Note: the PDK is modified. The flow below ran on ASAP7 with modified .lib files, in which the cells' delays, pin capacitances and power were randomly rescaled. The results are therefore not those of the original ASAP7. The other PDK files (.lef, .gds, wire RC) are unchanged.

### src/rtl/uart_tx_if.sv
// Byte handshake, baud strobe and serial line of the UART transmitter.
interface uart_tx_if;
  logic       tx_en;
  logic       tx_tick;
  logic       tx_start;
  logic [7:0] TX_DATA;
  logic       tx_out;
  logic       tx_ready;
  logic       tx_bussy;
  logic       tx_done;

  modport master (
    output tx_en, tx_tick, tx_start, TX_DATA,
    input  tx_out, tx_ready, tx_bussy, tx_done
  );

  modport slave (
    input  tx_en, tx_tick, tx_start, TX_DATA,
    output tx_out, tx_ready, tx_bussy, tx_done
  );
endinterface

### src/rtl/uart_tx.sv
// 8-bit UART transmitter: start, data, optional parity, 1-2 stop bits,
// each bit held for one baud strobe interval.
module uart_tx #(
  parameter bit PARITY_EN  = 1'b0,
  parameter bit PARITY_ODD = 1'b0,
  parameter int STOP_BITS  = 1,
  parameter bit LSB_FIRST  = 1'b1
) (
  input logic      clk,
  input logic      rst,
  uart_tx_if.slave bus
);

  typedef enum logic [2:0] {
    IDLE, SYNC, START, DATA, PARITY, STOP
  } state_e;

  localparam logic [2:0] LAST_STOP = 3'(STOP_BITS - 1);

  state_e     state_q, state_d;
  logic [7:0] shift_q, shift_d;
  logic [2:0] cnt_q, cnt_d;
  logic       par_q, par_d;
  logic       tx_q, tx_d;
  logic       done_q, done_d;

  logic       accept;
  logic       head;
  logic [7:0] shifted;

  assign accept  = (state_q == IDLE) && bus.tx_en && bus.tx_start;
  assign head    = LSB_FIRST ? shift_q[0] : shift_q[7];
  assign shifted = LSB_FIRST ? {1'b0, shift_q[7:1]}
                             : {shift_q[6:0], 1'b0};

  always_comb begin
    state_d = state_q;
    shift_d = shift_q;
    cnt_d   = cnt_q;
    par_d   = par_q;
    tx_d    = tx_q;
    done_d  = 1'b0;
    unique case (state_q)
      IDLE: begin
        tx_d = 1'b1;
        if (accept) begin
          shift_d = bus.TX_DATA;
          par_d   = (^bus.TX_DATA) ^ PARITY_ODD;
          state_d = SYNC;
        end
      end
      // Wait for a fresh strobe so the start bit lasts a full period.
      SYNC: begin
        if (bus.tx_tick) begin
          state_d = START;
          tx_d    = 1'b0;
        end
      end
      START: begin
        if (bus.tx_tick) begin
          state_d = DATA;
          tx_d    = head;
          shift_d = shifted;
          cnt_d   = 3'd0;
        end
      end
      DATA: begin
        if (bus.tx_tick) begin
          if (cnt_q != 3'd7) begin
            cnt_d   = cnt_q + 3'd1;
            tx_d    = head;
            shift_d = shifted;
          end else if (PARITY_EN) begin
            state_d = PARITY;
            tx_d    = par_q;
          end else begin
            state_d = STOP;
            tx_d    = 1'b1;
            cnt_d   = 3'd0;
          end
        end
      end
      PARITY: begin
        if (bus.tx_tick) begin
          state_d = STOP;
          tx_d    = 1'b1;
          cnt_d   = 3'd0;
        end
      end
      STOP: begin
        if (bus.tx_tick) begin
          if (cnt_q == LAST_STOP) begin
            state_d = IDLE;
            done_d  = 1'b1;
            cnt_d   = 3'd0;
          end else begin
            cnt_d = cnt_q + 3'd1;
          end
        end
      end
      default: begin
        state_d = IDLE;
        tx_d    = 1'b1;
      end
    endcase
  end

  always_ff @(posedge clk or negedge rst) begin
    if (!rst) begin
      state_q <= IDLE;
      shift_q <= 8'd0;
      cnt_q   <= 3'd0;
      par_q   <= 1'b0;
      tx_q    <= 1'b1;
      done_q  <= 1'b0;
    end else begin
      state_q <= state_d;
      shift_q <= shift_d;
      cnt_q   <= cnt_d;
      par_q   <= par_d;
      tx_q    <= tx_d;
      done_q  <= done_d;
    end
  end

  assign bus.tx_out   = tx_q;
  assign bus.tx_ready = (state_q == IDLE) && bus.tx_en;
  assign bus.tx_bussy = (state_q != IDLE);
  assign bus.tx_done  = done_q;

endmodule

### src/flat_wrapper.sv
// flat-port wrapper written by rule: the top's interface ports become plain ports
module uart_tx_flat 
#(
  parameter bit PARITY_EN  = 1'b0,
  parameter bit PARITY_ODD = 1'b0,
  parameter int STOP_BITS  = 1,
  parameter bit LSB_FIRST  = 1'b1
)
  (clk, rst, bus_tx_en, bus_tx_tick, bus_tx_start, bus_TX_DATA, bus_tx_out, bus_tx_ready, bus_tx_bussy, bus_tx_done);
  uart_tx_if bus_i ();
  input logic clk;
  input logic rst;
  input wire logic [$bits(bus_i.tx_en)-1:0] bus_tx_en;
  input wire logic [$bits(bus_i.tx_tick)-1:0] bus_tx_tick;
  input wire logic [$bits(bus_i.tx_start)-1:0] bus_tx_start;
  input wire logic [$bits(bus_i.TX_DATA)-1:0] bus_TX_DATA;
  output wire logic [$bits(bus_i.tx_out)-1:0] bus_tx_out;
  output wire logic [$bits(bus_i.tx_ready)-1:0] bus_tx_ready;
  output wire logic [$bits(bus_i.tx_bussy)-1:0] bus_tx_bussy;
  output wire logic [$bits(bus_i.tx_done)-1:0] bus_tx_done;
  assign bus_i.tx_en = bus_tx_en;
  assign bus_i.tx_tick = bus_tx_tick;
  assign bus_i.tx_start = bus_tx_start;
  assign bus_i.TX_DATA = bus_TX_DATA;
  assign bus_tx_out = bus_i.tx_out;
  assign bus_tx_ready = bus_i.tx_ready;
  assign bus_tx_bussy = bus_i.tx_bussy;
  assign bus_tx_done = bus_i.tx_done;
  uart_tx #(.PARITY_EN(PARITY_EN), .PARITY_ODD(PARITY_ODD), .STOP_BITS(STOP_BITS), .LSB_FIRST(LSB_FIRST)) u_core (.clk(clk), .rst(rst), .bus(bus_i));
endmodule
### config.mk
export PLATFORM = asap7
export DESIGN_NAME = uart_tx_flat
export DESIGN_NICKNAME = d
export VERILOG_FILES = /design/src/rtl/uart_tx_if.sv /design/src/rtl/uart_tx.sv /design/src/flat_wrapper.sv
export SDC_FILE = /design/constraint.sdc
export NUM_CORES = 1
export LEC_CHECK = 0
export BC_NLDM_LIB_FILES = /design/modified/asap7sc7p5t_AO_RVT_FF_nldm_211120.lib /design/modified/asap7sc7p5t_INVBUF_RVT_FF_nldm_220122.lib /design/modified/asap7sc7p5t_OA_RVT_FF_nldm_211120.lib /design/modified/asap7sc7p5t_SIMPLE_RVT_FF_nldm_211120.lib /design/modified/asap7sc7p5t_SEQ_RVT_FF_nldm_220123.lib
export BUFFER_PORTS_ARGS = -buffer_cell BUFx3_ASAP7_75t_R
export CORE_MARGIN = 1.5
export CORE_UTILIZATION = 61
export CORNER = BC
export DETAILED_ROUTE_END_ITERATION = 8
export PLACE_DENSITY = 0.95
export SYNTH_ARGS = -nofsm -noshare
export SYNTH_HDL_FRONTEND = slang
export SYNTH_SLANG_ARGS = --single-unit
### constraint.sdc
# times in ps, capacitances in fF
create_clock -name clk -period 480 [get_ports clk]
set_input_delay 24 -clock clk [delete_from_list [all_inputs] [get_ports clk]]
set_output_delay 24 -clock clk [all_outputs]
set_load 1 [all_outputs]
### asap7_excerpts/config.mk
# Some lines of asap7/config.mk
# The design's config.mk overrides what is set with ?=.
export DONT_USE_CELLS          = *x1p*_ASAP7* *xp*_ASAP7*
export DONT_USE_CELLS          += SDF* ICG*
export MIN_ROUTING_LAYER       ?= M2
export MIN_CLK_ROUTING_LAYER   ?= M4
export MAX_ROUTING_LAYER       ?= M7
### asap7_excerpts/tech.lef
# Some lines of asap7/lef/asap7_tech_1x_201209.lef
LAYER M2
  TYPE ROUTING ;
  DIRECTION HORIZONTAL ;
  WIDTH 0.018 ;
  PITCH 0.045 0.036 ;
END M2
LAYER M3
  TYPE ROUTING ;
  DIRECTION VERTICAL ;
  PITCH 0.036 ;
  WIDTH 0.018 ;
END M3
LAYER M4
  TYPE ROUTING ;
  DIRECTION HORIZONTAL ;
  PITCH 0.048 ;
  WIDTH 0.024 ;
END M4
LAYER M5
  TYPE ROUTING ;
  DIRECTION VERTICAL ;
  PITCH 0.048 ;
  WIDTH 0.024 ;
END M5
LAYER M6
  TYPE ROUTING ;
  DIRECTION HORIZONTAL ;
  PITCH 0.064 ;
  WIDTH 0.032 ;
END M6
LAYER M7
  TYPE ROUTING ;
  DIRECTION VERTICAL ;
  PITCH 0.064 ;
  WIDTH 0.032 ;
  TYPE ROUTING ;
  DIRECTION VERTICAL ;
END M7
# Some lines of asap7/lef/asap7sc7p5t_28_R_1x_220121a.lef
SITE asap7sc7p5t
  CLASS CORE ;
  SIZE 0.054 BY 0.270 ;
END asap7sc7p5t
### asap7_excerpts/setRC.tcl
# Some lines of asap7/setRC.tcl
# kohm/um and fF/um, for estimates until the routed wires are extracted.
set_layer_rc -layer M2 -resistance 4.62311E-02 -capacitance 1.84542E-01
set_layer_rc -layer M3 -resistance 3.63251E-02 -capacitance 1.53955E-01
set_layer_rc -layer M4 -resistance 2.03083E-02 -capacitance 1.89434E-01
set_layer_rc -layer M5 -resistance 1.93005E-02 -capacitance 1.71593E-01
set_layer_rc -layer M6 -resistance 1.18619E-02 -capacitance 1.76146E-01
set_layer_rc -layer M7 -resistance 1.25311E-02 -capacitance 1.47030E-01
set_wire_rc -signal -resistance 3.23151E-02 -capacitance 1.73323E-01
set_wire_rc -clock -resistance 5.13971E-02 -capacitance 1.44549E-01
### asap7_excerpts/modified/cells.lib
/* Modified .lib (not the original ASAP7 values) */
/* An excerpt, not the whole library; the values are the modified ones that the flow read. Cells:
   for some kinds of gate, the type with the most instances after synthesis (run 1). Some cells of
   the worst setup path after layout (run 1) are included. Some of that path's arcs have their delay
   table, with only the index points near the path's slews and loads. Of an arc's conditions, only
   those that set its delay on the path are kept. Further tables are examples, with their first few
   index points only. Units and nominal conditions, the same in each file, are given once.
   Everything else is left out. */
/* /design/modified/asap7sc7p5t_AO_RVT_FF_nldm_211120.lib (modified) */
library (asap7sc7p5t_AO_RVT_FF_nldm_211120) {
  delay_model : table_lookup;
  capacitive_load_unit (1,ff);
  leakage_power_unit : "1pW";
  time_unit : "1ps";
  voltage_unit : "1V";
  nom_voltage : 0.77;
  lu_table_template (delay_template_7x7_x1) {
    variable_1 : input_net_transition;
    variable_2 : total_output_net_capacitance;
  }
  power_lut_template (power_template_7x7_x1) {
    variable_1 : input_transition_time;
    variable_2 : total_output_net_capacitance;
  }
  cell (AO21x1_ASAP7_75t_R) {
    area : 0.08748;
    leakage_power () {
      value : 94.3174;
    }
    pin (Y) {
      direction : output;
      function : "(A1 * A2) + (B)";
      timing () {
        related_pin : "A2";
        timing_sense : positive_unate;
        timing_type : combinational;
        cell_rise (delay_template_7x7_x1) {
          index_1 ("80, 160");
          index_2 ("0.72, 1.44");
          values ( \
            "29.4252, 32.5301", \
            "35.3703, 38.7145" \
          );
        }
      }
      internal_power () {
        related_pin : "B";
        when : "(!A1 * !A2)";
        rise_power (power_template_7x7_x1) {
          index_1 ("5, 10");
          index_2 ("0.72, 1.44, 2.88");
          values ( \
            "0.138265, 0.14477, 0.150411", \
            "0.131626, 0.136978, 0.142817" \
          );
        }
      }
    }
    pin (A1) {
      direction : input;
      capacitance : 0.551807;
    }
    pin (A2) {
      direction : input;
      capacitance : 0.564414;
    }
    pin (B) {
      direction : input;
      capacitance : 0.564672;
    }
  }
  cell (AO221x1_ASAP7_75t_R) {
    area : 0.1458;
    pin (Y) {
      direction : output;
      function : "(A1 * A2) + (B1 * B2) + (C)";
      timing () {
        related_pin : "A1";
        timing_sense : positive_unate;
        timing_type : combinational;
        when : "(A2 * B1 * !B2 * !C)";
        cell_fall (delay_template_7x7_x1) {
          index_1 ("40, 80");
          index_2 ("2.88, 5.76, 11.52");
          values ( \
            "43.1229, 53.0072, 71.0771", \
            "48.5427, 58.5994, 76.8536" \
          );
        }
      }
    }
    pin (A1) {
      direction : input;
      capacitance : 0.466714;
    }
    pin (A2) {
      direction : input;
      capacitance : 0.436289;
    }
    pin (B1) {
      direction : input;
      capacitance : 0.507687;
    }
    pin (B2) {
      direction : input;
      capacitance : 0.478452;
    }
    pin (C) {
      direction : input;
      capacitance : 0.475627;
    }
  }
}
/* /design/modified/asap7sc7p5t_INVBUF_RVT_FF_nldm_220122.lib (modified) */
library (asap7sc7p5t_INVBUF_RVT_FF_nldm_211120) {
  lu_table_template (delay_template_7x7_x1) {
    variable_1 : input_net_transition;
    variable_2 : total_output_net_capacitance;
  }
  cell (BUFx2_ASAP7_75t_R) {
    area : 0.0729;
    leakage_power () {
      value : 78.2807;
    }
    pin (Y) {
      direction : output;
      function : "A";
      timing () {
        related_pin : "A";
        timing_sense : positive_unate;
        timing_type : combinational;
        cell_rise (delay_template_7x7_x1) {
          index_1 ("5, 10, 20");
          index_2 ("1.44, 2.88, 5.76");
          values ( \
            "17.3246, 20.4468, 25.9833", \
            "19.4062, 22.5206, 28.0604", \
            "23.0954, 26.1903, 31.7161" \
          );
        }
      }
    }
    pin (A) {
      direction : input;
      capacitance : 0.611665;
    }
  }
  cell (INVx1_ASAP7_75t_R) {
    area : 0.04374;
    leakage_power () {
      value : 35.2255;
    }
    pin (Y) {
      direction : output;
      function : "!A";
    }
    pin (A) {
      direction : input;
      capacitance : 0.799948;
    }
  }
  cell (INVx2_ASAP7_75t_R) {
    area : 0.05832;
    pin (Y) {
      direction : output;
      function : "!A";
      timing () {
        related_pin : "A";
        timing_sense : negative_unate;
        timing_type : combinational;
        cell_fall (delay_template_7x7_x1) {
          index_1 ("40, 80, 160, 320");
          index_2 ("2.88, 5.76");
          values ( \
            "18.184, 26.462", \
            "22.9668, 33.9689", \
            "28.4867, 43.2112", \
            "34.1603, 54.0939" \
          );
        }
      }
    }
    pin (A) {
      direction : input;
      capacitance : 1.54493;
    }
  }
}
/* /design/modified/asap7sc7p5t_OA_RVT_FF_nldm_211120.lib (modified) */
library (asap7sc7p5t_OA_RVT_FF_nldm_211120) {
  lu_table_template (delay_template_7x7_x1) {
    variable_1 : input_net_transition;
    variable_2 : total_output_net_capacitance;
  }
  cell (OAI21x1_ASAP7_75t_R) {
    area : 0.11664;
    leakage_power () {
      value : 83.3329;
    }
    pin (Y) {
      direction : output;
      function : "(!A1 * !A2) + (!B)";
      timing () {
        related_pin : "A1";
        timing_sense : negative_unate;
        timing_type : combinational;
        cell_rise (delay_template_7x7_x1) {
          index_1 ("5, 10");
          index_2 ("0.72, 1.44");
          values ( \
            "12.656, 15.8365", \
            "15.155, 18.2856" \
          );
        }
      }
    }
    pin (A1) {
      direction : input;
      capacitance : 1.4127;
    }
    pin (A2) {
      direction : input;
      capacitance : 1.22997;
    }
    pin (B) {
      direction : input;
      capacitance : 1.57193;
    }
  }
}
/* /design/modified/asap7sc7p5t_SIMPLE_RVT_FF_nldm_211120.lib (modified) */
library (asap7sc7p5t_SIMPLE_RVT_FF_nldm_250407) {
  lu_table_template (delay_template_7x7) {
    variable_1 : input_net_transition;
    variable_2 : total_output_net_capacitance;
  }
  power_lut_template (power_template_7x7) {
    variable_1 : input_transition_time;
    variable_2 : total_output_net_capacitance;
  }
  cell (AND5x1_ASAP7_75t_R) {
    area : 0.11664;
    cell_leakage_power : 79.655;
    leakage_power () {
      value : 79.655;
    }
    pin (Y) {
      direction : output;
      function : "(A * B * C * D * E)";
      timing () {
        related_pin : "A";
        timing_sense : positive_unate;
        timing_type : combinational;
        cell_rise (delay_template_7x7) {
          index_1 ("5, 10, 20");
          index_2 ("5.76, 11.52");
          values ( \
            "41.3974, 58.4458", \
            "42.6298, 59.666", \
            "45.3268, 62.3796" \
          );
        }
      }
      internal_power () {
        related_pin : "E";
        rise_power (power_template_7x7) {
          index_1 ("5, 10, 20");
          index_2 ("5.76, 11.52, 23.04");
          values ( \
            "0.309948, 0.311389, 0.303726", \
            "0.305006, 0.305532, 0.299981", \
            "0.299315, 0.301326, 0.293422" \
          );
        }
      }
    }
    pin (A) {
      direction : input;
      capacitance : 0.695911;
    }
    pin (B) {
      direction : input;
      capacitance : 0.640878;
    }
    pin (C) {
      direction : input;
      capacitance : 0.63914;
    }
    pin (D) {
      direction : input;
      capacitance : 0.638744;
    }
    pin (E) {
      direction : input;
      capacitance : 0.689298;
    }
  }
  cell (NAND2x1_ASAP7_75t_R) {
    area : 0.08748;
    cell_leakage_power : 89.818;
    leakage_power () {
      value : 89.818;
    }
    pin (Y) {
      direction : output;
      function : "(!A) + (!B)";
    }
    pin (A) {
      direction : input;
      capacitance : 1.18688;
    }
    pin (B) {
      direction : input;
      capacitance : 1.1886;
    }
  }
  cell (NAND3x2_ASAP7_75t_R) {
    area : 0.2916;
    pin (Y) {
      direction : output;
      function : "(!A) + (!B) + (!C)";
      timing () {
        related_pin : "B";
        timing_sense : negative_unate;
        timing_type : combinational;
        cell_rise (delay_template_7x7) {
          index_1 ("40, 80");
          index_2 ("5.76, 11.52");
          values ( \
            "49.9012, 65.7826", \
            "67.2344, 87.7202" \
          );
        }
      }
    }
    pin (A) {
      direction : input;
      capacitance : 3.18021;
    }
    pin (B) {
      direction : input;
      capacitance : 3.10303;
    }
    pin (C) {
      direction : input;
      capacitance : 2.87903;
    }
  }
  cell (NOR2x1_ASAP7_75t_R) {
    area : 0.08748;
    cell_leakage_power : 65.1395;
    leakage_power () {
      value : 65.1395;
    }
    pin (Y) {
      direction : output;
      function : "(!A * !B)";
      timing () {
        related_pin : "A";
        timing_sense : negative_unate;
        timing_type : combinational;
        cell_rise (delay_template_7x7) {
          index_1 ("5, 10");
          index_2 ("0.72, 1.44, 2.88");
          values ( \
            "7.75681, 9.91643, 14.1404", \
            "9.1501, 11.3786, 15.6237" \
          );
        }
      }
    }
    pin (A) {
      direction : input;
      capacitance : 1.15481;
    }
    pin (B) {
      direction : input;
      capacitance : 1.17044;
    }
  }
  cell (OR3x1_ASAP7_75t_R) {
    area : 0.08748;
    cell_leakage_power : 80.0874;
    leakage_power () {
      value : 80.0874;
    }
    pin (Y) {
      direction : output;
      function : "(A) + (B) + (C)";
      timing () {
        related_pin : "A";
        timing_sense : positive_unate;
        timing_type : combinational;
        cell_rise (delay_template_7x7) {
          index_1 ("5, 10, 20");
          index_2 ("0.72, 1.44, 2.88");
          values ( \
            "17.8741, 21.5983, 28.5788", \
            "20.392, 24.121, 31.1149", \
            "23.8313, 27.614, 34.7036" \
          );
        }
      }
    }
    pin (A) {
      direction : input;
      capacitance : 0.83673;
    }
    pin (B) {
      direction : input;
      capacitance : 0.784879;
    }
    pin (C) {
      direction : input;
      capacitance : 0.827223;
    }
  }
  cell (TIEHIx1_ASAP7_75t_R) {
    area : 0.04374;
    cell_leakage_power : 0.925385;
    leakage_power () {
      value : 0.925385;
    }
    pin (H) {
      direction : output;
      function : "1";
    }
  }
  cell (XNOR2x2_ASAP7_75t_R) {
    area : 0.16038;
    cell_leakage_power : 154.365;
    leakage_power () {
      value : 154.365;
    }
    pin (Y) {
      direction : output;
      function : "(A * B) + (!A * !B)";
      timing () {
        related_pin : "A";
        timing_sense : non_unate;
        timing_type : combinational;
        cell_rise (delay_template_7x7) {
          index_1 ("5, 10");
          index_2 ("1.44, 2.88");
          values ( \
            "29.8588, 33.1239", \
            "31.5226, 34.7954" \
          );
        }
      }
    }
    pin (A) {
      direction : input;
      capacitance : 1.46102;
    }
    pin (B) {
      direction : input;
      capacitance : 1.36936;
    }
  }
}
/* /design/modified/asap7sc7p5t_SEQ_RVT_FF_nldm_220123.lib (modified) */
library (asap7sc7p5t_SEQ_RVT_FF_nldm_220123) {
  lu_table_template (delay_template_7x7) {
    variable_1 : input_net_transition;
    variable_2 : total_output_net_capacitance;
  }
  power_lut_template (passive_power_template_7x1) {
    variable_1 : input_transition_time;
  }
  cell (DFFASRHQNx1_ASAP7_75t_R) {
    area : 0.37908;
    leakage_power () {
      value : 165.884;
    }
    pin (QN) {
      direction : output;
      function : "IQN";
      timing () {
        related_pin : "CLK";
        timing_sense : non_unate;
        timing_type : rising_edge;
        cell_rise (delay_template_7x7) {
          index_1 ("20, 40");
          index_2 ("11.52, 23.04");
          values ( \
            "121.975, 170.817", \
            "128.209, 177.081" \
          );
        }
      }
    }
    pin (CLK) {
      direction : input;
      capacitance : 0.644035;
      internal_power () {
        when : "(!D * !RESETN * !SETN * !QN)";
        rise_power (passive_power_template_7x1) {
          index_1 ("5, 10");
          values ( \
            "0.25422, 0.250542" \
          );
        }
      }
    }
    pin (D) {
      direction : input;
      capacitance : 0.797989;
    }
    pin (RESETN) {
      direction : input;
      capacitance : 1.02772;
    }
    pin (SETN) {
      direction : input;
      capacitance : 1.49051;
    }
    ff (IQN,IQNN) {
      clear : "!SETN";
      clocked_on : "CLK";
      next_state : "!D";
      preset : "!RESETN";
    }
  }
}
The following results are with the modified .lib, not the original.
# Yosys cells after proc, flatten, opt, wreduce, memory -nomap -nowiden
# Cells that the tools add are included.
# totals
register_bits	16
output_inout_bits	4
word_cells	64
# classes
add_sub_neg	1
eq_ne	16
muxes	29
bitwise	1
reduce_logical	12
# ops
cell	n
$mux W3	13
$mux W8	4
$pmux W8 S3	1
$pmux W3 S6	1
$ne A2 B2 Y1 const B	6
$reduce_and A5 Y1	2
$pmux W3 S3	1
$reduce_bool A3 Y1	3
$mux W1	8
$ne A2 B1 Y1 const B	4
$reduce_and A8 Y1	1
$eq A3 B2 Y1 const B	2
$eq A3 B3 Y1 const B	2
$logic_not A3 Y1	2
$pmux W1 S5	1
$reduce_and A4 Y1	1
$add A3 B1 Y3 const B	1
$eq A3 B1 Y1 const B	1
$ne A3 B3 Y1 const B	1
$logic_and A1 B1 Y1	2
$reduce_or A2 Y1	1
$not A1 Y1	1

# Logic depth before layout (Yosys ltp)
# Gate-level depths: netlist (run 1).
# depth
depth_word	5
mapped_depth	6

# Worst setup path before layout (run 1)
# No wires, ideal clock.
# synth_path
kind	register -> register
startpoint	register u_core.cnt_q[2]
endpoint	register u_core.shift_q[7]
setup_time_ps	24.1
arrival_time_ps	266.0
required_time_ps	455.9
slack_ps	189.9
stages_incl_launch_ff	5
n_path_buf	0
synth_period_minus_slack_ps	290.1
path_cell_list	DFFASRHQNx1 > OR3x2 > AO31x2 > NAND3x2 > AO21x1
# synth_between
elab_chain_len	3
# synth_rtl
item	line_no	source
start, declared	uart_tx.sv:22	logic [2:0] cnt_q, cnt_d;
start signal, assigned	uart_tx.sv:119	cnt_q <= cnt_d;
$ne A3 B3 Y1	uart_tx.sv:69	if (cnt_q != 3'd7) begin
$ne A2 B1 Y1 (no source line)	--	
$reduce_and A5 Y1 (no source line)	--	
end signal, assigned	uart_tx.sv:118	shift_q <= shift_d;
end, declared	uart_tx.sv:21	logic [7:0] shift_q, shift_d;
# No other way between the ends.
# A chain may end at the register's enable or synchronous reset.

# Worst setup path in the final report (run 1)
# layout_path
startpoint	register u_core.state_q[1]
endpoint	register u_core.shift_q[7]
# layout_between
elab_chain_len	5
elab_cells_between_ends	12
cone_classes	eq/ne: 6; mux: 1; reduce/logical: 5
# layout_rtl
item	line_no	source
start, declared	uart_tx.sv:20	state_e state_q, state_d;
start signal, assigned	uart_tx.sv:117	state_q <= state_d;
$logic_not A3 Y1	uart_tx.sv:31, uart_tx.sv:43	
$logic_and A1 B1 Y1 (2 in a row)	uart_tx.sv:31	assign accept = (state_q == IDLE) && bus.tx_en && bus.tx_start;
$ne A2 B1 Y1 (no source line)	--	
$reduce_and A5 Y1 (no source line)	--	
# Several ways; a longest one is shown, not always the timed one.

# The excerpt's cells in the synthesized netlist (run 1)
# synth_cell_usage
cell_type	n	total_area_um2
DFFASRHQNx1	16	6.065
AO21x1	10	0.875
AND5x1	8	0.933
OR3x1	8	0.700
INVx1	8	0.350
OAI21x1	7	0.816
NAND2x1	6	0.525
BUFx2	4	0.292
NOR2x1	2	0.175
INVx2	2	0.117
NAND3x2	1	0.292
XNOR2x2	1	0.160
AO221x1	1	0.146
TIEHIx1	1	0.044
other types (20)	36	4.053
all cells	111	15.542

# Cell delays on the worst setup path of the routed design (run 1)
# With extracted wires. A load is pins plus wire; the timer also models wire resistance, so a delay can differ from the table's value at that load.
# layout_launch
kind	register -> register
launch_clock_arrival_ps	46.9
# layout_path_arcs
cell_type	pins	edge_in_out	wire_delay_in_ps	input_slew_ps	output_load_fF	arc_delay_ps	out_arrival_ps
DFFASRHQNx1	CLK->QN	rise->rise	0.0	32.5	14.56	138.1	185.0
INVx2	A->Y	rise->fall	1.1	154.7	5.41	40.4	226.5
AO221x1	A1->Y	fall->fall	0.6	59.7	9.34	66.8	293.9
NAND3x2	B->Y	fall->rise	0.3	69.9	8.57	71.6	365.8
AO21x1	A2->Y	rise->rise	1.1	85.9	0.93	30.8	397.7
# layout_capture
arrival_time_ps	397.8
required_time_ps	508.1
slack_ps	110.3

The following results are with the modified .lib, not the original.
==> results of run 1 <==
-- registers in the layout, summed over array words and instances, names as in the netlist --
signal,cells
u_core.bus.tx_done,1
u_core.shift_q,8
u_core.bus.tx_out,1
u_core.state_q,3
u_core.cnt_q,3
-- metal layers --
| metal | up-vias | routed length [um] | part of all wire (%) | global-route usage [%] |
|---|---|---|---|---|
| M7 | - | 0 | 0 | 0 |
| M6 | 0 | 0 | 0 | 0 |
| M5 | 0 | 17 | 5.7 | 3.09 |
| M4 | 18 | 30 | 10 | 1.18 |
| M3 | 103 | 157 | 52 | 11.4 |
| M2 | 650 | 94 | 31 | 12.4 |
| M1 | 455 | - | - | - |
-- cell families (layout without fill, tap and decap cells) --
family / Yosys count / count (layout) / share of synthesized area [%]
compound gates: 32 / 32 / 23.2
xor+xnor: 2 / 2 / 2.06
buf+inv: 19 / 38 / 8.26
flops: 16 / 16 / 39.0
other cells: 1 / 16 / 0.281
simple gates: 41 / 41 / 27.2
-- path summary, 6_finish.rpt --
kind | to | slack (ps) | cells past startpoint
setup reg to reg | u_core.shift_q[7]$_DFFE_PN0P_ | 110 | 4
min in group asynchronous | u_core.cnt_q[2]$_DFFE_PN0P_ | 18 | 4
max in group asynchronous | u_core.bus.tx_out$_DFFE_PN1P_ | 401 | 4
hold / removal | u_core.cnt_q[0]$_DFFE_PN0P_ | 6 | 3
setup / recovery | u_core.shift_q[7]$_DFFE_PN0P_ | 110 | 4
hold reg to reg | u_core.shift_q[0]$_DFFE_PN0P_ | 62 | 1
-- Yosys cell counts (2+ instances only) --
| library cell | instances |
|---|---|
| DFFASRHQNx1 | 16 |
| AO21x1 | 10 |
| AND5x1 | 8 |
| INVx1 | 8 |
| OR3x1 | 8 |
| AOI21x1 | 7 |
| OAI21x1 | 7 |
| NAND2x1 | 6 |
| AND3x1 | 4 |
| BUFx2 | 4 |
| AND2x2 | 3 |
| AND4x1 | 3 |
| BUFx3 | 3 |
| INVx2 | 2 |
| NOR2x1 | 2 |
| OA21x2 | 2 |
-- area by class of cell --
cell class | instances | area (sq um) | share of cell area, %
Multi-Input combinational cell | 75 | 8.15 | 43.3
Sequential cell | 16 | 6.07 | 32.2
Tap cell | 36 | 1.05 | 5.58
Tie cell | 16 | 0.700 | 3.72
Inverter | 10 | 0.467 | 2.48
Clock buffer | 4 | 0.365 | 1.94
Timing Repair Buffer | 24 | 2.01 | 10.7
-- where the power goes --
part	switching [uW]	internal [uW]	total, uW
Sequential	33.7	63.0	96.7
Combinational	90.1	83.1	173
Clock	19.3	12.9	32.2
-- timing repair --
item                                   CTS  global route
setup buffers                            0             0
hold buffers                             4             2
endpoints found under the hold margin   18             9
-- per-stage QoR --
stage / setup WS [ps] / std cells
floorplan: 190 / 126
global placement: 134 / 171
detailed placement: 123 / 171
CTS: 115 / 179
global route: 102 / 181
finish: 110 / 181
-- critical path, stage by stage, from the launching register on --
cell and delay, ps:
DFFASRHQNx1 138, INVx2 40, AO221x1 67, NAND3x2 72, AO21x1 31
==> flow_summary_export.csv, run 1 <==
group,metric,value,unit
synthesis,synth_seq_area_share,39.0,%
grt,grt_use_total,5.76,%
cts,clock-sinks,16,
cells_and_area,fin_nets,159,
place,placed_area,18.0,sq um
synthesis,synth-async-reset-ratio,100,%
cts,h-tree-depth,1,
cts,cts_tree,"done",
worst_setup_path,worstPathArrival,398,ps
drt,ant_nets,0,
power,p_per_area,16100,mW/mm^2
cts,clk_pin_slew,33,ps
worst_setup_path,crit_required,508,ps
drt,vias_per_cell,6.77,
synthesis,ys_warn_count,1,
die,die_area,64.8,sq um
timing,period_needed,370,ps
min_path,hp-class,"in2reg",
cells_and_area,diodes,0,
timing,tightest_slew,155,ps
synthesis,ys_ff_latch,16,
synthesis,syn_area,15.5,sq um
place,port_buffers,16,
die,pin_count,17,
place,dp_hpwl,221,um
die,rows,18,
power,peakVddDrop,6.90,mV
synthesis,synth_top_area_share,39.0,%
grt,grt_first_pass_wirelength,503,um
timing,relSlewSlack,51.6,%
synthesis,avgSynthCellArea,0.140,sq um
power,power.total,302,uW
worst_setup_path,reg2reg_from,"u_core.state_q[1]$_DFFE_PN0P_",
min_path,min-delay-start,"bus_tx_tick",
die,start_util,63.7,%
cts,clock_path_buffers,2,
worst_setup_path,path_max_fanout,13,
timing,fin_crit_sh,77.0,%
timing,finalSetupTns,0,ps
worst_setup_path,critical_path.startpoint,"u_core.state_q[1]$_DFFE_PN0P_",
drt,drt_wl_total,300,um
synthesis,synthCells,111,
synthesis,synth_area_leaders,"DFFASRHQNx1 39%, AND5x1 6.0%, AO21x1 5.6%",
cells_and_area,fillers,123,
die,die_h,8.05,um
place,gp_congestion,0.474,
run,drv_cap,0,
timing,final_max_slew_viol_count,0,
drt,dr.pass1.iters,3,
run_status,status,"completed",
worst_setup_path,path_class,"reg2reg",
cts,cts-resized-gates,0,
cells_and_area,finalCoreUtilization,77.1,%
timing,holdWs,5.95,ps
synthesis,ys_types,34,
cells_and_area,area_delta_synth_final,21.0,%
cells_and_area,stdcell_area,18.8,sq um
synthesis,synth_ff_type,"DFFASRHQNx1",
timing,fmax,2.70,GHz
die,core_area,24.4,sq um
timing,grt_setup_unrepaired,"no",
timing,finClkSkew,3.53,ps
cts,cts_root_buf,"BUFx2",
synthesis,yosys.area.top_type,"DFFASRHQNx1",
drt,vias,1226,
die,die_w,8.05,um
drt,drc,0,
grt,grt_overflow,0,
timing,hold_viol,0,
timing,finalSetupViolations,0,
worst_setup_path,end_kind,"flip-flop",
drt,routedWlPerCell,1.66,um
cts,cts_inserted_buffers,3,
cts,insertion_delay,47,ps
grt,grt_max_degree,20,
power,p_leak,0.0105,uW
grt,grt_pass1_vias,1126,
cells_and_area,final_common_cell,"BUFx3",
cells_and_area,mostFrequentLayoutCells,"18 x BUFx3, 16 x DFFASRHQNx1, 16 x TIEHIx1",
worst_setup_path,critPathLaunchType,"flip-flop",
drt,drt-initial-drc-count,68,
cells_and_area,drive_above_1_share,29.7,%
No activity file was read; power rests on OpenSTA's default activity.
==> inputs of run 2 (changes only) <==
- CORE_UTILIZATION: 61 -> 57
- PLACE_DENSITY: 0.95 -> 0.92
- clock period: 480 -> 380 ps (I/O delays scaled with it)
The following results are with the modified .lib, not the original.
==> run 2 against run 1 <==
Clock skew grew 0.44 ps. Hold slack better by 5.4 ps. Sequential power up 22%. Worst setup slack worse by 66 ps. Global-route usage shrank 0.17 points. Sequential share of layout area shrank 0.17 points. Maximum frequency grew 10%. First-iteration DRC count fell by 66%. Via count grew 0.41%. Die area rose by 4.4%. Critical path depth is the same. Cell count grew 1.1%. Largest cell class unchanged.
==> flow_summary_export.csv, run 2 (synthesis gave the netlist of run 1 again) <==
group,metric,value,unit
run_status,status,"completed",
grt,grt_pass1_vias,1112,
cts,clock_path_buffers,2,
cells_and_area,stdcell_count,183,
timing,hold_viol,0,
worst_setup_path,critPathLaunchType,"flip-flop",
cells_and_area,largest_reg_flops,8,
power,p_leak,0.0106,uW
power,peakVddDrop,8.10,mV
power,p_per_area,19800,mW/mm^2
timing,period_needed,336,ps
grt,grt_first_pass_wirelength,495,um
die,die_area,67.6,sq um
cts,cts_root_buf,"BUFx2",
timing,final_max_slew_viol_count,0,
place,port_buffers,16,
cells_and_area,drive_above_1_share,30.6,%
cts,clk_pin_slew,31,ps
drt,routedWlPerCell,1.66,um
cts,insertion_delay,47,ps
cells_and_area,fin_nets,162,
die,die_w,8.22,um
worst_setup_path,worstPathArrival,363,ps
cells_and_area,area_delta_synth_final,21.7,%
timing,fmax,2.98,GHz
drt,ant_nets,0,
grt,grt_use_total,5.59,%
place,placed_cells,173,
cells_and_area,stdcell_area,18.9,sq um
min_path,hp-class,"in2reg",
timing,grt_setup_unrepaired,"no",
place,dp_hpwl,226,um
timing,finalSetupTns,0,ps
cts,cts-resized-gates,0,
drt,vias_per_cell,6.73,
cts,postCtsSetupBuffers,0,
die,pin_count,17,
drt,drt_wl_total,304,um
drt,drt-initial-drc-count,23,
drt,vias,1231,
worst_setup_path,path_max_fanout,11,
timing,relSlewSlack,62.7,%
timing,finalSetupViolations,0,
place,placed_area,18.2,sq um
die,die_h,8.22,um
cells_and_area,diodes,0,
cts,h-tree-depth,1,
grt,grt_max_degree,19,
run,drv_cap,0,
timing,tightest_slew,120,ps
worst_setup_path,crit_required,407,ps
die,start_util,61.7,%
die,core_area,25.2,sq um
worst_setup_path,path_class,"reg2reg",
drt,dr.pass1.iters,2,
cts,cts_tree,"done",
cells_and_area,top_regs,"u_core.shift_q x8, u_core.cnt_q x3, u_core.state_q x3",
place,gp_congestion,0.511,
die,rows,18,
timing,fin_crit_sh,88.4,%
cells_and_area,mostFrequentLayoutCells,"20 x BUFx3, 16 x DFFASRHQNx1, 16 x TIEHIx1",
timing,finClkSkew,3.97,ps
cts,cts_inserted_buffers,3,
worst_setup_path,end_kind,"flip-flop",
cells_and_area,max_flop_register,"u_core.shift_q",
grt,grt_overflow,0,
cts,clock-sinks,16,
cells_and_area,final_common_cell,"BUFx3",
drt,drc,0,
==> run 2: cell types whose count changed in the layout (fill, tap and decap cells not counted), sizes merged <==
cell,delta
BUF,+2
==> run 2: where the power goes <==
| part | internal (uW) | leakage (uW) | total, uW | switching (uW) |
|---|---|---|---|---|
| Sequential | 79.6 | 0.00165 | 118 | 38.0 |
| Combinational | 107 | 0.00888 | 225 | 118 |
| Clock | 8.80 | 0.000117 | 31.0 | 22.2 |
| Total | 195 | 0.0106 | 374 | 179 |
==> run 2: worst max-delay path: stages (launching register included) <==
cell and delay (ps):
DFFASRHQNx1 122, NAND2x1 26, AO221x1 66, NAND3x2 70, AO21x1 31
==> run 2: area by class of cell <==
| class | count | area, sq um |
|---|---|---|
| tie | 16 | 0.700 |
| clock buffer | 3 | 0.219 |
| multi-input combinational | 75 | 8.15 |
| tap | 36 | 1.05 |
| fill | 112 | 6.28 |
| timing repair buffer | 27 | 2.26 |
| inverter | 10 | 0.467 |
| sequential | 16 | 6.07 |
==> run 2: worst paths after layout <==
| kind | startpoint | to | slack, ps | cells after the start |
|---|---|---|---|---|
| max in group asynchronous | rst | u_core.bus.tx_out$_DFFE_PN1P_ | 306 | 4 |
| max | u_core.state_q[2]$_DFFE_PN0P_ | u_core.shift_q[7]$_DFFE_PN0P_ | 44 | 4 |
| min reg2reg | u_core.shift_q[4]$_DFFE_PN0P_ | u_core.shift_q[4]$_DFFE_PN0P_ | 62 | 1 |
| min | bus_TX_DATA[5] | u_core.shift_q[5]$_DFFE_PN0P_ | 11 | 4 |
| max reg2reg | u_core.state_q[2]$_DFFE_PN0P_ | u_core.shift_q[7]$_DFFE_PN0P_ | 44 | 4 |
| min in group asynchronous | rst | u_core.bus.tx_done$_DFF_PN0_ | 14 | 4 |
==> run 2: repair_timing <==
action / CTS / global route
endpoints found under the hold margin: 18 / 1
hold buffers: 6 / 1
endpoints found under the setup margin: 0 / 0
==> run 2: per-stage QoR <==
step	setup slack, ps	hold slack, ps	power, uW	util (%)
floorplan	89.9	-22.0	315	-
global placement	63.5	16.4	333	72.2
detailed placement	55.5	16.4	338	72.2
CTS	46.5	0.253	372	74.8
global route	36.5	9.50	385	75.1
finish	44.1	11.3	374	75.1
==> run 2: layer usage <==
metal  routed length (um)  track usage, %  vias to the layer above
M6                      0               0                        0
M3                    147            10.9                      100
M5                     21            2.95                        2
M1                      -               -                      460
M4                     33            1.45                       17
M7                      0               0                        -
M2                    102            12.1                      652
==> inputs of run 3 (changes only) <==
==> constraint.sdc (replaced) <==
# times in ps, capacitances in fF
create_clock -name clk -period 380 [get_ports clk]
set_input_delay 38 -clock clk [delete_from_list [all_inputs] [get_ports clk]]
set_output_delay 38 -clock clk [all_outputs]
set_load 1 [all_outputs]
The following results are with the modified .lib, not the original.
==> run 3 against run 2 <==
Sequential share of layout area is 0.38 points higher. Maximum frequency hardly changed. Global-route usage is 0.074 points higher. First-iteration DRC count is 52% higher. Clock-buffer cell count stayed put. Register-to-register slack hardly changed. Critical path type unchanged. Critical endpoint unchanged. Sequential power hardly changed. Flip-flop and latch count stayed put. Utilization is 0.87 points lower. Routed wire length is 1.3% lower. Critical path depth stayed put. Non-clock buffer count is 3 lower. Largest power group unchanged.
==> flow_summary_export.csv, run 3 (synthesis gave the netlist of run 1 again) <==
group,metric,value,unit
power,seq_power_share,31.6,%
timing,final_max_slew_viol_count,0,
worst_setup_path,critPathLaunchType,"flip-flop",
grt,grt_overflow,0,
cells_and_area,mostFrequentLayoutCells,"20 x BUFx3, 16 x DFFASRHQNx1, 16 x TIEHIx1",
worst_setup_path,reg2reg_depth,4,
power,power.total,371,uW
cts,h-tree-depth,1,
run,drv_cap,0,
die,die_w,8.22,um
cells_and_area,multiInputGateArea,8.15,sq um
die,die_h,8.22,um
timing,fin_ws,43.8,ps
cts,clk_pin_slew,30,ps
cells_and_area,max_flop_register,"u_core.shift_q",
cts,cts_tree,"done",
grt,grt_use_total,5.67,%
cts,clock_path_buffers,2,
cts,postCtsSetupBuffers,0,
worst_setup_path,cp.depth,4,
power,p_clk_share,8.3,%
timing,grt_setup_unrepaired,"no",
power,p_per_area,19900,mW/mm^2
cells_and_area,largest_reg_flops,8,
place,place_ws,55.5,ps
place,port_buffers,16,
die,die_area,67.6,sq um
worst_setup_path,worstPathCellList,"NAND2x1, AO221x1, NAND3x2, AO21x1",
power,p_int,194,uW
worst_setup_path,cp_slowest_cell,"DFFASRHQNx1",
cells_and_area,area_delta_synth_final,20.3,%
power,p_sw_share,47.8,%
cts,clock-sinks,16,
timing,relSlewSlack,62.7,%
die,pin_count,17,
cts,insertion_delay,46,ps
worst_setup_path,end_kind,"flip-flop",
timing,hold_viol,0,
timing,finalSetupTns,0,ps
timing,finClkSkew,3.85,ps
cts,cts_inserted_buffers,3,
timing,fmax,2.97,GHz
run_status,status,"completed",
power,switching_power,178,uW
timing,fin_crit_sh,88.5,%
worst_setup_path,path_max_fanout,11,
cts,cts.hold.buffers_added,4,
grt,grt_max_degree,19,
drt,drc,0,
worst_setup_path,path_class,"reg2reg",
worst_setup_path,worstPathArrival,363,ps
worst_setup_path,crit_buf_inv,0,
cells_and_area,top_regs,"u_core.shift_q x8, u_core.cnt_q x3, u_core.state_q x3",
cells_and_area,seqCellArea,6.07,sq um
timing,finalSetupViolations,0,
die,core_area,25.2,sq um
drt,vias,1208,
cells_and_area,fillers,114,
drt,drt_wl_total,300,um
timing,period_needed,336,ps
worst_setup_path,critPathTopFamily,"flip-flops",
drt,routedWlPerCell,1.67,um
drt,drt-initial-drc-count,35,
place,gp_congestion,0.511,
power,comb_power_share,60.1,%
cts,cts_root_buf,"BUFx2",
power,peakVddDrop,7.97,mV
worst_setup_path,crit_required,407,ps
grt,grt_pass1_vias,1099,
cells_and_area,drive_above_1_share,29.2,%
place,dp_hpwl,226,um
drt,vias_per_cell,6.71,
drt,dr.pass1.iters,3,
timing,tightest_slew,119,ps
drt,ant_nets,0,
power,p_leak,0.0105,uW
cts,cts-resized-gates,0,
min_path,hp-class,"in2reg",
worst_setup_path,critPathMaxStageDelay,122,ps
grt,grt_first_pass_wirelength,501,um
cells_and_area,final_common_cell,"BUFx3",
cells_and_area,fin_nets,159,
worst_setup_path,r2r_slack,44,ps
die,rows,18,
min_path,min_path_cells,3,
die,start_util,61.7,%
cells_and_area,diodes,0,
-- run 3: final timing paths --
kind	to	from
max in group asynchronous	u_core.shift_q[4]$_DFFE_PN0P_	rst
hold reg to reg	u_core.shift_q[1]$_DFFE_PN0P_	u_core.shift_q[1]$_DFFE_PN0P_
hold / removal	u_core.shift_q[7]$_DFFE_PN0P_	bus_TX_DATA[7]
setup reg to reg	u_core.shift_q[7]$_DFFE_PN0P_	u_core.state_q[2]$_DFFE_PN0P_
min in group asynchronous	u_core.bus.tx_out$_DFFE_PN1P_	rst
setup / recovery	u_core.shift_q[7]$_DFFE_PN0P_	u_core.state_q[2]$_DFFE_PN0P_
-- run 3: power groups by stage --
stage	clock network, uW	logic [uW]	registers (uW)
6_report	30.9	223	117
5_1_grt	33.3	231	119
4_1_cts	31.6	222	117
3_5_place_dp	0	220	119
3_3_place_gp	0	216	117
2_1_floorplan	0	209	105
-- run 3: area by class of cell --
type,count,share of cell area (%)
Tie cell,16,3.74
Sequential cell,16,32.4
Clock buffer,3,1.17
Timing Repair Buffer,24,10.9
Inverter,10,2.50
Multi-Input combinational cell,75,43.6
Tap cell,36,5.62
-- run 3: worst min-delay path, cell delays in order --
cell and delay, ps:
BUFx3 13, AND5x1 17, AO21x1 17
-- run 3: per-layer routing --
layer | vias up | track usage [%] | routed length (um)
M6 | 0 | 0 | 0
M4 | 14 | 1.51 | 30
M2 | 646 | 12.3 | 102
M1 | 454 | - | -
M3 | 94 | 11.0 | 148
M5 | 0 | 2.95 | 19
M7 | - | 0 | 0
-- run 3: metrics by stage --
step | hold WS, ps | area [sq um] | std cells | util, %
finish | 14.7 | 18.7 | 180 | 74.2
global placement | 35.4 | 18.2 | 173 | 72.2
global route | 12.8 | 18.7 | 180 | 74.2
floorplan | -3.01 | 16.2 | 126 | -
detailed placement | 35.4 | 18.2 | 173 | 72.2
CTS | 13.4 | 18.7 | 180 | 74.2
